`src/rtl/fft_pkg.sv`:
```
// Shared constants, types and FSM encoding for the 8-point FFT stream controller.
package fft_pkg;

    localparam int unsigned CW      = 32;  // complex word {re, im}
    localparam int unsigned HW      = 16;  // one Q4.11 component
    localparam int unsigned N       = 8;   // FFT size
    localparam int unsigned LOG2N   = 3;
    localparam int unsigned LAT_DEF = 2;   // fft008 register stages

    // Twiddles W^0..W^3, {re, im} in Q4.11
    localparam logic [CW-1:0] TW0 = 32'h0800_0000;
    localparam logic [CW-1:0] TW1 = 32'h05A8_FA58;
    localparam logic [CW-1:0] TW2 = 32'h0000_F801;
    localparam logic [CW-1:0] TW3 = 32'hFA58_FA58;

    typedef enum logic [1:0] {
        FILL  = 2'd0,
        RUN   = 2'd1,
        STALL = 2'd2
    } in_state_e;

    typedef logic [N-1:0][CW-1:0] frame_t;

endpackage

```
`src/rtl/frame_buf8.sv`:
```
// 8 x 32 register file: single indexed write or full-frame parallel load, all entries readable.
module frame_buf8 import fft_pkg::*; (
    input  logic             ck_i,
    input  logic             rst_i,
    input  logic             wr_en_i,
    input  logic [LOG2N-1:0] wr_idx_i,
    input  logic [CW-1:0]    wr_data_i,
    input  logic             ld_en_i,
    input  frame_t           ld_data_i,
    output frame_t           rd_data_o
);

    frame_t mem_q;
    frame_t mem_d;

    // Parallel load wins over an indexed write
    always_comb begin
        mem_d = mem_q;
        if (ld_en_i) begin
            mem_d = ld_data_i;
        end else if (wr_en_i) begin
            mem_d[wr_idx_i] = wr_data_i;
        end
    end

    // Storage with synchronous clear
    always_ff @(posedge ck_i) begin
        if (rst_i) begin
            mem_q <= '0;
        end else begin
            mem_q <= mem_d;
        end
    end

    assign rd_data_o = mem_q;

endmodule

```
`src/rtl/fft8_stream_ctrl.sv`:
```
// Streaming controller around the fft008 datapath: fills an input frame, waits out the
// datapath latency, captures all bins at once and streams them out in bin order.
module fft8_stream_ctrl import fft_pkg::*; #(
    parameter int unsigned LAT = LAT_DEF,
    parameter logic [31:0] W0  = TW0,
    parameter logic [31:0] W1  = TW1,
    parameter logic [31:0] W2  = TW2,
    parameter logic [31:0] W3  = TW3
) (
    input  logic             ck,
    input  logic             rst,
    input  logic             s_valid,
    output logic             s_ready,
    input  logic [CW-1:0]    s_data,
    output logic             m_valid,
    input  logic             m_ready,
    output logic [CW-1:0]    m_data,
    output logic [LOG2N-1:0] m_idx,
    output logic             m_last,
    output logic [CW-1:0]    xi_000,
    output logic [CW-1:0]    xi_001,
    output logic [CW-1:0]    xi_002,
    output logic [CW-1:0]    xi_003,
    output logic [CW-1:0]    xi_004,
    output logic [CW-1:0]    xi_005,
    output logic [CW-1:0]    xi_006,
    output logic [CW-1:0]    xi_007,
    output logic [CW-1:0]    Wi000,
    output logic [CW-1:0]    Wi001,
    output logic [CW-1:0]    Wi002,
    output logic [CW-1:0]    Wi003,
    input  logic [CW-1:0]    fo_000,
    input  logic [CW-1:0]    fo_001,
    input  logic [CW-1:0]    fo_002,
    input  logic [CW-1:0]    fo_003,
    input  logic [CW-1:0]    fo_004,
    input  logic [CW-1:0]    fo_005,
    input  logic [CW-1:0]    fo_006,
    input  logic [CW-1:0]    fo_007,
    output logic [15:0]      frames
);

    localparam int unsigned RW = (LAT < 1) ? 1 : $clog2(LAT + 1);
    localparam logic [LOG2N-1:0] LAST_IDX = LOG2N'(N - 1);

    in_state_e        state_q, state_d;
    logic [LOG2N-1:0] wcnt_q, wcnt_d;
    logic [RW-1:0]    rcnt_q, rcnt_d;
    logic             ovalid_q, ovalid_d;
    logic [LOG2N-1:0] ridx_q, ridx_d;
    logic [15:0]      frames_q, frames_d;

    logic   s_fire_c;
    logic   m_fire_c;
    logic   cap_c;
    frame_t ibuf_rd;
    frame_t obuf_rd;
    frame_t fo_frame;

    assign fo_frame = {fo_007, fo_006, fo_005, fo_004, fo_003, fo_002, fo_001, fo_000};

    // Input FSM, capture decision and output drain bookkeeping
    always_comb begin
        state_d  = state_q;
        wcnt_d   = wcnt_q;
        rcnt_d   = rcnt_q;
        ovalid_d = ovalid_q;
        ridx_d   = ridx_q;
        frames_d = frames_q;

        s_fire_c = (state_q == FILL) && s_valid;
        m_fire_c = ovalid_q && m_ready;
        // Capture into an empty output buffer, or into one whose last bin leaves this cycle
        cap_c    = (state_q == STALL) && (!ovalid_q || (m_fire_c && (ridx_q == LAST_IDX)));

        case (state_q)
            FILL: begin
                if (s_fire_c) begin
                    wcnt_d = wcnt_q + LOG2N'(1);
                    if (wcnt_q == LAST_IDX) begin
                        state_d = RUN;
                        rcnt_d  = '0;
                        wcnt_d  = '0;
                    end
                end
            end
            RUN: begin
                // STALL is entered as rcnt reaches LAT, so fo_* are sampled LAT+1 edges after the last write
                if (rcnt_q == RW'(LAT - 1)) begin
                    state_d = STALL;
                    rcnt_d  = RW'(LAT);
                end else begin
                    rcnt_d  = rcnt_q + RW'(1);
                end
            end
            STALL: begin
                if (cap_c) begin
                    state_d  = FILL;
                    frames_d = frames_q + 16'd1;
                end
            end
            default: begin
                state_d = FILL;
            end
        endcase

        if (m_fire_c) begin
            ridx_d = ridx_q + LOG2N'(1);
            if (ridx_q == LAST_IDX) begin
                ovalid_d = 1'b0;
            end
        end
        if (cap_c) begin
            ovalid_d = 1'b1;
        end
    end

    // Control state registers
    always_ff @(posedge ck) begin
        if (rst) begin
            state_q  <= FILL;
            wcnt_q   <= '0;
            rcnt_q   <= '0;
            ovalid_q <= 1'b0;
            ridx_q   <= '0;
            frames_q <= '0;
        end else begin
            state_q  <= state_d;
            wcnt_q   <= wcnt_d;
            rcnt_q   <= rcnt_d;
            ovalid_q <= ovalid_d;
            ridx_q   <= ridx_d;
            frames_q <= frames_d;
        end
    end

    frame_buf8 ibuf (
        .ck_i      (ck),
        .rst_i     (rst),
        .wr_en_i   (s_fire_c),
        .wr_idx_i  (wcnt_q),
        .wr_data_i (s_data),
        .ld_en_i   (1'b0),
        .ld_data_i ('0),
        .rd_data_o (ibuf_rd)
    );

    frame_buf8 obuf (
        .ck_i      (ck),
        .rst_i     (rst),
        .wr_en_i   (1'b0),
        .wr_idx_i  ('0),
        .wr_data_i ('0),
        .ld_en_i   (cap_c),
        .ld_data_i (fo_frame),
        .rd_data_o (obuf_rd)
    );

    assign s_ready = (state_q == FILL);
    assign m_valid = ovalid_q;
    assign m_data  = obuf_rd[ridx_q];
    assign m_idx   = ridx_q;
    assign m_last  = (ridx_q == LAST_IDX);

    assign xi_000 = ibuf_rd[0];
    assign xi_001 = ibuf_rd[1];
    assign xi_002 = ibuf_rd[2];
    assign xi_003 = ibuf_rd[3];
    assign xi_004 = ibuf_rd[4];
    assign xi_005 = ibuf_rd[5];
    assign xi_006 = ibuf_rd[6];
    assign xi_007 = ibuf_rd[7];

    assign Wi000 = W0;
    assign Wi001 = W1;
    assign Wi002 = W2;
    assign Wi003 = W3;

    assign frames = frames_q;

endmodule

```
`config.mk`:
```
export PLATFORM = ihp-sg13g2
export DESIGN_NAME = fft8_stream_ctrl
export DESIGN_NICKNAME = d
export VERILOG_FILES = /design/src/rtl/fft_pkg.sv /design/src/rtl/frame_buf8.sv /design/src/rtl/fft8_stream_ctrl.sv
export SDC_FILE = /design/constraint.sdc
export NUM_CORES = 1
export LEC_CHECK = 0
export BUFFER_PORTS_ARGS = -buffer_cell sg13g2_buf_4
export CORE_MARGIN = 20
export CORE_UTILIZATION = 29
export DETAILED_ROUTE_END_ITERATION = 16
export PLACE_DENSITY = 0.49
export SLEW_MARGIN = 0
export SYNTH_ARGS = -nofsm -noshare
export SYNTH_HDL_FRONTEND = slang
export SYNTH_SLANG_ARGS = --single-unit
```
`constraint.sdc`:
```
create_clock -name ck -period 1.9 [get_ports ck]
set_clock_uncertainty 0.15 [all_clocks]
set_input_delay 0.38 -clock ck [delete_from_list [all_inputs] [get_ports ck]]
set_output_delay 0.38 -clock ck [all_outputs]
set_load 0.02 [all_outputs]
```
==> results of run 1 <==
[cells in the mapped netlist (2+ instances only)]
cell type	instances	share of area
and3_1	2	0.00054
nand3b_1	5	0.0014
nor2b_1	11	0.0021
nor2_1	22	0.0034
mux2_1	42	0.016
o21ai_1	8	0.0015
nand4_1	8	0.0019
a21oi_1	524	0.10
buf_2	54	0.010
inv_1	9	0.0010
xnor2_1	2	0.00062
nand2b_1	2	0.00039
and2_1	4	0.00077
nor4_2	3	0.0014
nor4_1	6	0.0014
nand3_1	10	0.0019
mux4_1	64	0.052
buf_8	33	0.017
nor3_1	5	0.00097
xor2_1	3	0.00093
or3_1	3	0.00081
dfrbpq_1	539	0.56
nand2_1	1033	0.16
buf_1	241	0.037
buf_4	56	0.017
and4_1	4	0.0012
[per-layer routing]
metal   vias up  wire (µm)  part of all wire  global-route usage
Metal1    11600          -                 -                   -
Metal2    10000      74100              0.53               0.217
Metal3      139      64600              0.46               0.152
Metal4        0       1510             0.011             0.00117
Metal5        -          0                 0                   0
[through the flow]
stage / cell area, µm² / instances / TNS, ns / power (µW)
floorplan: 51700 / 3366 / 0 / 16200
global placement: 59700 / 3939 / 0 / 16800
detailed placement: 59800 / 3944 / -2.81 / 16800
CTS: 67800 / 4228 / -2.00 / 28300
global route: 67900 / 4233 / -3.16 / 28900
finish: 67900 / 4233 / 0 / 28200
[cell families after synthesis]
logic type                synth area share
and+or+nand+nor                      0.179
xor gates and xnor gates           0.00155
muxes                               0.0683
other                             0.000310
DFF                                  0.564
AOI/OAI and AO/OA                    0.104
buffers and inverters               0.0839
[state kept, by name, summed over array words and instances, names as in the netlist]
register	cells
m_idx	3
obuf.rd_data_o	256
rcnt_q	2
ibuf.rd_data_o	256
state_q	2
frames	16
wcnt_q	3
m_valid	1
[final cells by class]
cell class,count,area (µm²)
Inverter,10,56.2
Clock buffer,98,4450
Sequential cell,539,26400
Multi-Input combinational cell,1765,16500
Tie cell,667,4840
Timing Repair Buffer,1154,15600
Fill cell,9598,91600
[critical path: stages (launching register included)]
cell and delay, ns:
dfrbpq_2 0.19, buf_8 0.07, buf_16 0.09, buf_16 0.08, buf_16 0.07, mux4_1 0.28, mux2_1 0.15, buf_4 0.09
[how the worst max path moves through the flow]
stage,from,to,slack [ns],depth (start not counted)
floorplan,m_idx[0],m_data[10],0.22,4
global placement,m_ready,obuf.rd_data_o[188],0.15,8
detailed placement,m_ready,obuf.rd_data_o[64],-0.15,11
CTS,m_idx[0],m_data[4],-0.11,5
global route,m_idx[0],m_data[4],-0.15,5
finish,m_idx[1],m_data[30],0.006,7
[power by group]
part | switching [µW] | internal, µW | total, µW
registers | 40.4 | 15500 | 15500
clock network | 3750 | 7480 | 11200
logic | 771 | 665 | 1440
[what timing repair did]
action / CTS / global route
hold endpoints to repair: 286 / 0
setup buffers: 8 / 6
resized for setup: 61 / 9
gates cloned: 0 / 0
hold buffers: 179 / 0
pin swaps: 0 / 1
endpoints found under the setup margin: 34 / 70
==> impl_metrics.ini, run 1 <==
[synthesis]
ys_ff_latch = 539
synthFlopType = dfrbpq_1
syn_area_mm2 = 0.0469
yosysWarnings = 1
synthCells = 2701
avgSynthCellArea_um2 = 17.3
ys_seq_area_frac = 0.564
yosysUniqueCellTypes = 34

[sta]
fmax_mhz = 528
drv_fanout = 1
fin_crit_sh = 0.997
setup_viol = 0
slew_viol_final = 0
fin_ws_ns = 0.00568
slew_headroom = 0.877
hold_viol = 0
timing.hold.ws_ns = 0.0702
fin_crit_ns = 1.89
worstMarginPinSlew_ns = 0.308
rsz0062_at_grt = true

[clock_tree]
numCtsBuffers = 85
clkSinkCount = 539
clk_latency_ns = 0.35
cts_root_buf = buf_16
htreeDepth = 4
clkTransAtPathRegs_ns = 0.03
cts_tree = built
clockBufferDepth = 3

[route]
drt_iter0_drc = 905
via_count = 21800
drc = 0
ant_nets = 0
drt_first_pass_iters = 5
routed_wl_um = 140000
routedWlPerCell_um = 33.1
viasPerCell = 5.15

[power_and_ir_drop]
ir_drop_mv = 25.0
p_per_area_mw_per_mm2 = 416
leakagePower_uw = 6.20

[worst_setup_path]
arrival_ns = 1.36
endpoint_kind = output port
reg2reg_setup_slack_ns = 0.14
cp-start-kind = flip-flop
path_class = reg2out
r2r_start = m_idx[0]
ff2ff_path_depth = 11
r2r-end = obuf.rd_data_o[34]
crit_fanout = 8
required_ns = 1.37

[grt]
grt_max_degree = 17
grt_util_all_layers = 0.0910
grt_pass1_vias = 23500
antenna_found_initial = 0
grt_pass1_wl_um = 197000
gr-total-overflow = 0

[die]
io_pins = 730
start_util = 0.294
taps = 0
die_area_mm2 = 0.195
die_h_um = 442
std_cell_rows = 105
core_mm2 = 0.159
dieWidth_um = 442

[finish]
layout_common_cells = 1033 x nand2_1, 611 x buf_4, 578 x tiehi, 537 x dfrbpq_1, 524 x a21oi_1
drive_gt1_frac = 0.192
utilization = 0.426
nets = 4514
syn_to_final_growth_pct = 44.8
mostFrequentLayoutCell = nand2_1
antennaDiodeCount = 0

[worst_hold_path]
min_from = fo_000[29]
min_path_type = in2reg
hold_end = obuf.rd_data_o[29]
whs_path_depth = 3

[placement]
place_ws_ns = -0.145
hpwlAfterDp_um = 115000
portBuffers = 601
place.gp.congestion = 0.606

[status]
outcome = finished, violations left
failed_checks = fanout limit

[run]
max_cap_violations = 0
(Power assumes the default switching activity.)
==> inputs of run 2 (changes only) <==
- clock period: 1.9 -> 2.37 ns (I/O delays scaled with it)
==> run 2 against run 1 <==
The flow still finishes with violations (fanout limit); critical path depth decreased by 1; sequential share of layout area grew 1.4 points; largest cell class unchanged; register-to-register slack better by 0.31 ns; flip-flop and latch count unchanged; highest routed layer is now Metal5; sequential power is 19% lower; non-clock buffer count decreased by 112; hold slack better by 0.072 ns; global-route usage fell by 0.068 points; clock power decreased by 19%; routed wire length fell by 0.30%; count of clock-buffer cells in the layout unchanged.
==> impl_metrics.ini, run 2 (synthesis results as in run 1) <==
[clock_tree]
cts_root_buf = buf_16
numCtsBuffers = 85
clockBufferDepth = 3
cts_tree = built
clk_latency_ns = 0.35
clkTransAtPathRegs_ns = 0.02
clkSinkCount = 539
cts_setup_buffers = 0
htreeDepth = 4

[finish]
antennaDiodeCount = 0
multi_input_area_mm2 = 0.0165
drive_gt1_frac = 0.183
nets = 4402
mostFrequentLayoutCell = nand2_1
nFillCells = 9765
syn_to_final_growth_pct = 39.8
final_area_mm2 = 0.0655
seqCellArea_mm2 = 0.0264
layout_common_cells = 1033 x nand2_1, 613 x buf_4, 578 x tiehi, 537 x dfrbpq_1, 524 x a21oi_1

[run]
max_cap_violations = 0

[power_and_ir_drop]
pwr-share-clk = 0.400
p_int_uw = 18900
ir_drop_mv = 14.8
p_per_area_mw_per_mm2 = 345
pwr-share-comb = 0.048
netSwitchingFraction = 0.163
leakagePower_uw = 6.28
p_switching_uw = 3680
power_frac_seq = 0.552

[status]
failed_checks = fanout limit
outcome = finished, violations left

[grt]
grt_max_degree = 17
grt_util_all_layers = 0.0903
grt_pass1_wl_um = 195000
gr-total-overflow = 0
antenna_found_initial = 0
grt_pass1_vias = 22900

[placement]
portBuffers = 601
place.gp.congestion = 0.602
placed_area_mm2 = 0.0591
hpwlAfterDp_um = 114000

[sta]
drv_fanout = 1
setup_viol = 0
worstMarginPinSlew_ns = 0.548
rsz0062_at_grt = false
hold_viol = 0
fmax_mhz = 477
timing.hold.ws_ns = 0.142
slew_viol_final = 0
fin_crit_sh = 0.884
finalSetupTns_ns = 0
fin_crit_ns = 2.10
slew_headroom = 0.782

[route]
via_count = 21600
ant_nets = 0
routedWlPerCell_um = 33.9
drc = 0
drt_iter0_drc = 900
routed_wl_um = 140000
viasPerCell = 5.24
drt_first_pass_iters = 5

[worst_setup_path]
path_class = reg2out
endpoint_kind = output port
arrival_ns = 1.47
cp-start-kind = flip-flop
required_ns = 1.75
crit_fanout = 8

[die]
io_pins = 730
taps = 0
start_util = 0.294
core_mm2 = 0.159
std_cell_rows = 105
die_h_um = 442
dieWidth_um = 442
die_area_mm2 = 0.195

[worst_hold_path]
min_path_type = reg2reg
[run 2: cell count changes in the layout (fill, tap and decap cells not counted)]
cell           previous run  this run
buf_4                   611       613
buf_2                    44        31
mux2_2                    3         0
a21o_2                    1         0
dlygate4sd3_1           179       117
buf_16                  112        98
buf_1                   272       273
a21o_1                    0         1
buf_8                    34         8
mux2_1                   39        42
[run 2: power groups by stage]
stage | sequential, µW | combinational, µW | clock (µW)
2_1_floorplan | 12600 | 423 | 0
3_3_place_gp | 12600 | 944 | 0
3_5_place_dp | 12600 | 939 | 0
4_1_cts | 12500 | 941 | 9130
5_1_grt | 12500 | 1180 | 9500
6_report | 12500 | 1080 | 9040
[run 2: metrics by stage]
| step | power, µW | instances | worst slack (ns) | utilization |
|---|---|---|---|---|
| finish | 22600 | 4121 | 0.274 | 0.411 |
| global route | 23100 | 4121 | 0.0110 | 0.411 |
| CTS | 22500 | 4004 | 0.0172 | 0.398 |
| detailed placement | 13500 | 3906 | 0.323 | 0.370 |
| global placement | 13500 | 3905 | 0.374 | 0.370 |
| floorplan | 13000 | 3366 | 0.594 | - |
[run 2: routing by layer]
metal / routed length (µm) / part of all wire / GRT usage
Metal2: 72800 / 0.52 / 0.213
Metal3: 65500 / 0.47 / 0.153
Metal4: 1350 / 0.0097 / 0.000149
Metal5: 22 / 0.00016 / 0
[run 2: repair_timing]
action,4_1_cts,5_1_grt
hold endpoints to repair,0,121
hold buffers,0,117
resized for setup,0,20
setup endpoints to repair,0,32
[run 2: final cells by class]
class	count	share of cell area
clock buffer	98	0.0679
sequential	539	0.403
inverter	10	0.000859
multi-input combinational	1765	0.252
timing repair buffer	1042	0.202
tie	667	0.0739
[run 2: final timing paths]
| path | from | endpoint | slack [ns] | depth (start not counted) |
|---|---|---|---|---|
| worst max-delay path | m_idx[0] | m_data[25] | 0.27 | 6 |
| worst min-delay path | obuf.rd_data_o[162] | obuf.rd_data_o[162] | 0.14 | 2 |
| worst max register to register | state_q[1] | ibuf.rd_data_o[66] | 0.45 | 8 |
| worst min register to register | obuf.rd_data_o[162] | obuf.rd_data_o[162] | 0.14 | 2 |
[run 2: critical path: stages (launching register included)]
cell	delay (ns)
dfrbpq_1	0.19
buf_8	0.10
buf_4	0.17
buf_4	0.18
mux4_1	0.24
mux2_1	0.14
buf_4	0.10
==> inputs of run 3 (changes only) <==
- PLACE_DENSITY: 0.49 -> 0.47
- SYNTH_HIERARCHICAL: not set -> 1
==> run 3 against run 2 <==
The run still ends with fanout limit unresolved; count of clock-buffer cells in the layout unchanged; design area rose by 19%; total power grew 10%; utilization decreased by 2.3 points; sequential power grew 5%; register-to-register slack improved by 0.09 ns; cell count up 29%; clock power grew 0.9%.
==> impl_metrics.ini, run 3 <==
[die]
die_h_um = 489
die_area_mm2 = 0.239
io_pins = 730
core_mm2 = 0.200
taps = 0
start_util = 0.292
std_cell_rows = 118
dieWidth_um = 489

[route]
ant_nets = 0
drt_first_pass_iters = 5
routedWlPerCell_um = 36.0
via_count = 29400
drc = 0
viasPerCell = 5.53
drt_iter0_drc = 1691
routed_wl_um = 191000

[status]
failed_checks = fanout limit
outcome = finished, violations left

[synthesis]
synth_commonest_cells = 826 x inv_1, 539 x dfrbpq_1, 412 x a21o_1
synth-compound-area-share = 0.216
avgSynthCellArea_um2 = 16.0
yosysWarnings = 5
synth-simple-area-share = 0.118
synth_area_leader_cell = dfrbpq_1
syn_area_mm2 = 0.0585
yosysUniqueCellTypes = 36
synth_comb_area_leader = compound AO/OA/AOI/OAI gates
synthCells = 3651
ys_seq_area_frac = 0.451
synth_area_leaders = dfrbpq_1 45%, a221oi_1 10%, a21o_1 8.9%
synth_mux_area_frac = 0.0553
synthFlopType = dfrbpq_1
synthXorXnorAreaFrac = 0.00174
synth.most_common_cell = inv_1
ys_ff_latch = 539
netlist.area_leader.share = 0.451

[worst_hold_path]
min_path_type = reg2reg
hold_end = obuf/rd_data_o[226]
min_from = obuf/rd_data_o[226]
whs_path_depth = 2

[grt]
grt_pass1_vias = 30200
grt_max_degree = 384
grt_pass1_wl_um = 265000
antenna_found_initial = 1
gr-total-overflow = 0
grt_util_all_layers = 0.101

[sta]
drv_fanout = 2
slew_viol_final = 0
finalSetupTns_ns = 0
fin_crit_ns = 2.14
fin_crit_sh = 0.901
setup_viol = 0
hold_viol = 0
fmax_mhz = 468
worstMarginPinSlew_ns = 1.59
rsz0062_at_grt = false
slew_headroom = 0.367

[run]
max_cap_violations = 0

[placement]
dpl.cell_count = 5213
hpwlAfterDp_um = 151000
place.gp.congestion = 0.564
portBuffers = 601

[clock_tree]
numCtsBuffers = 85
htreeDepth = 4
clockBufferDepth = 3
cts_tree = built
clk_latency_ns = 0.35
clkSinkCount = 539
cts_root_buf = buf_16
clkTransAtPathRegs_ns = 0.03

[finish]
syn_to_final_growth_pct = 32.9
instances_no_fill = 5312
nets = 5592
mostFrequentLayoutCell = inv_1
layout_common_cells = 826 x inv_1, 605 x buf_4, 578 x tiehi, 538 x dfrbpq_1, 468 x tielo
drive_gt1_frac = 0.152
utilization = 0.388

[worst_setup_path]
reg2reg_setup_slack_ns = 0.54
cp-start-kind = flip-flop
r2r-end = ibuf/rd_data_o[129]
r2r_start = state_q[1]
path_class = reg2out
crit_start = m_idx[0]
endpoint_kind = output port
arrival_ns = 1.51
crit_fanout = 8
ff2ff_path_depth = 7
required_ns = 1.75

[power_and_ir_drop]
leakagePower_uw = 8.05
p_per_area_mw_per_mm2 = 320
ir_drop_mv = 8.10
## run 3: what timing repair did
action / CTS / global route
hold buffers: 0 / 0
gates cloned: 0 / 0
setup buffers: 0 / 0
resized for setup: 1 / 5
setup endpoints to repair: 1 / 7
## run 3: final cells by class
type,instances,area [µm²]
antenna,1,5.44
fill,12700,122000
multi-input combinational,1820,22900
clock buffer,98,4450
sequential,539,26400
inverter,829,4520
tie,1046,7590
timing repair buffer,979,11900
## run 3: cells by family after synthesis
logic type	count (synthesis)
buf+inv	1288
compound gates	976
simple gates	729
flops	539
mux	108
xor+xnor	7
other cells	4
## run 3: how the worst max path moves through the flow
stage                                     end  slack [ns]  cells after the start
after detailed placement  ibuf/rd_data_o[129]        0.30                      7
after global routing               m_data[18]       0.006                      4
after CTS                          m_data[27]        0.04                      4
final                              m_data[23]        0.23                      6
after global placement     ibuf/rd_data_o[13]        0.34                      8
after floorplan           obuf/rd_data_o[192]        0.59                     11
## run 3: layer usage
metal	track usage	wire, µm	vias up
Metal5	0	98	-
Metal2	0.239	97600	13600
Metal4	0.00118	4710	13
Metal1	-	-	15200
Metal3	0.169	88600	547
## run 3: metrics by stage
stage	hold slack [ns]	worst slack, ns	area, µm²	total power [µW]
after CTS	0.0361	0.0424	77700	24900
after global placement	0.137	0.338	73200	15700
after detailed placement	0.139	0.301	73200	15700
final	0.145	0.234	77700	24900
after global routing	0.0624	0.00577	77700	25600
after floorplan	0.125	0.591	66100	14600
## run 3: worst max-delay path: stages (launching register included)
cell and delay [ns]:
dfrbpq_2 0.23, buf_8 0.12, buf_2 0.17, buf_8 0.15, mux4_1 0.24, mux2_1 0.15, buf_4 0.10
## run 3: power breakdown
group	total, µW	switching (µW)	internal (µW)
Sequential	13100	237	12900
Clock	9120	3120	6000
Combinational	2640	1570	1070
Total	24900	4920	19900
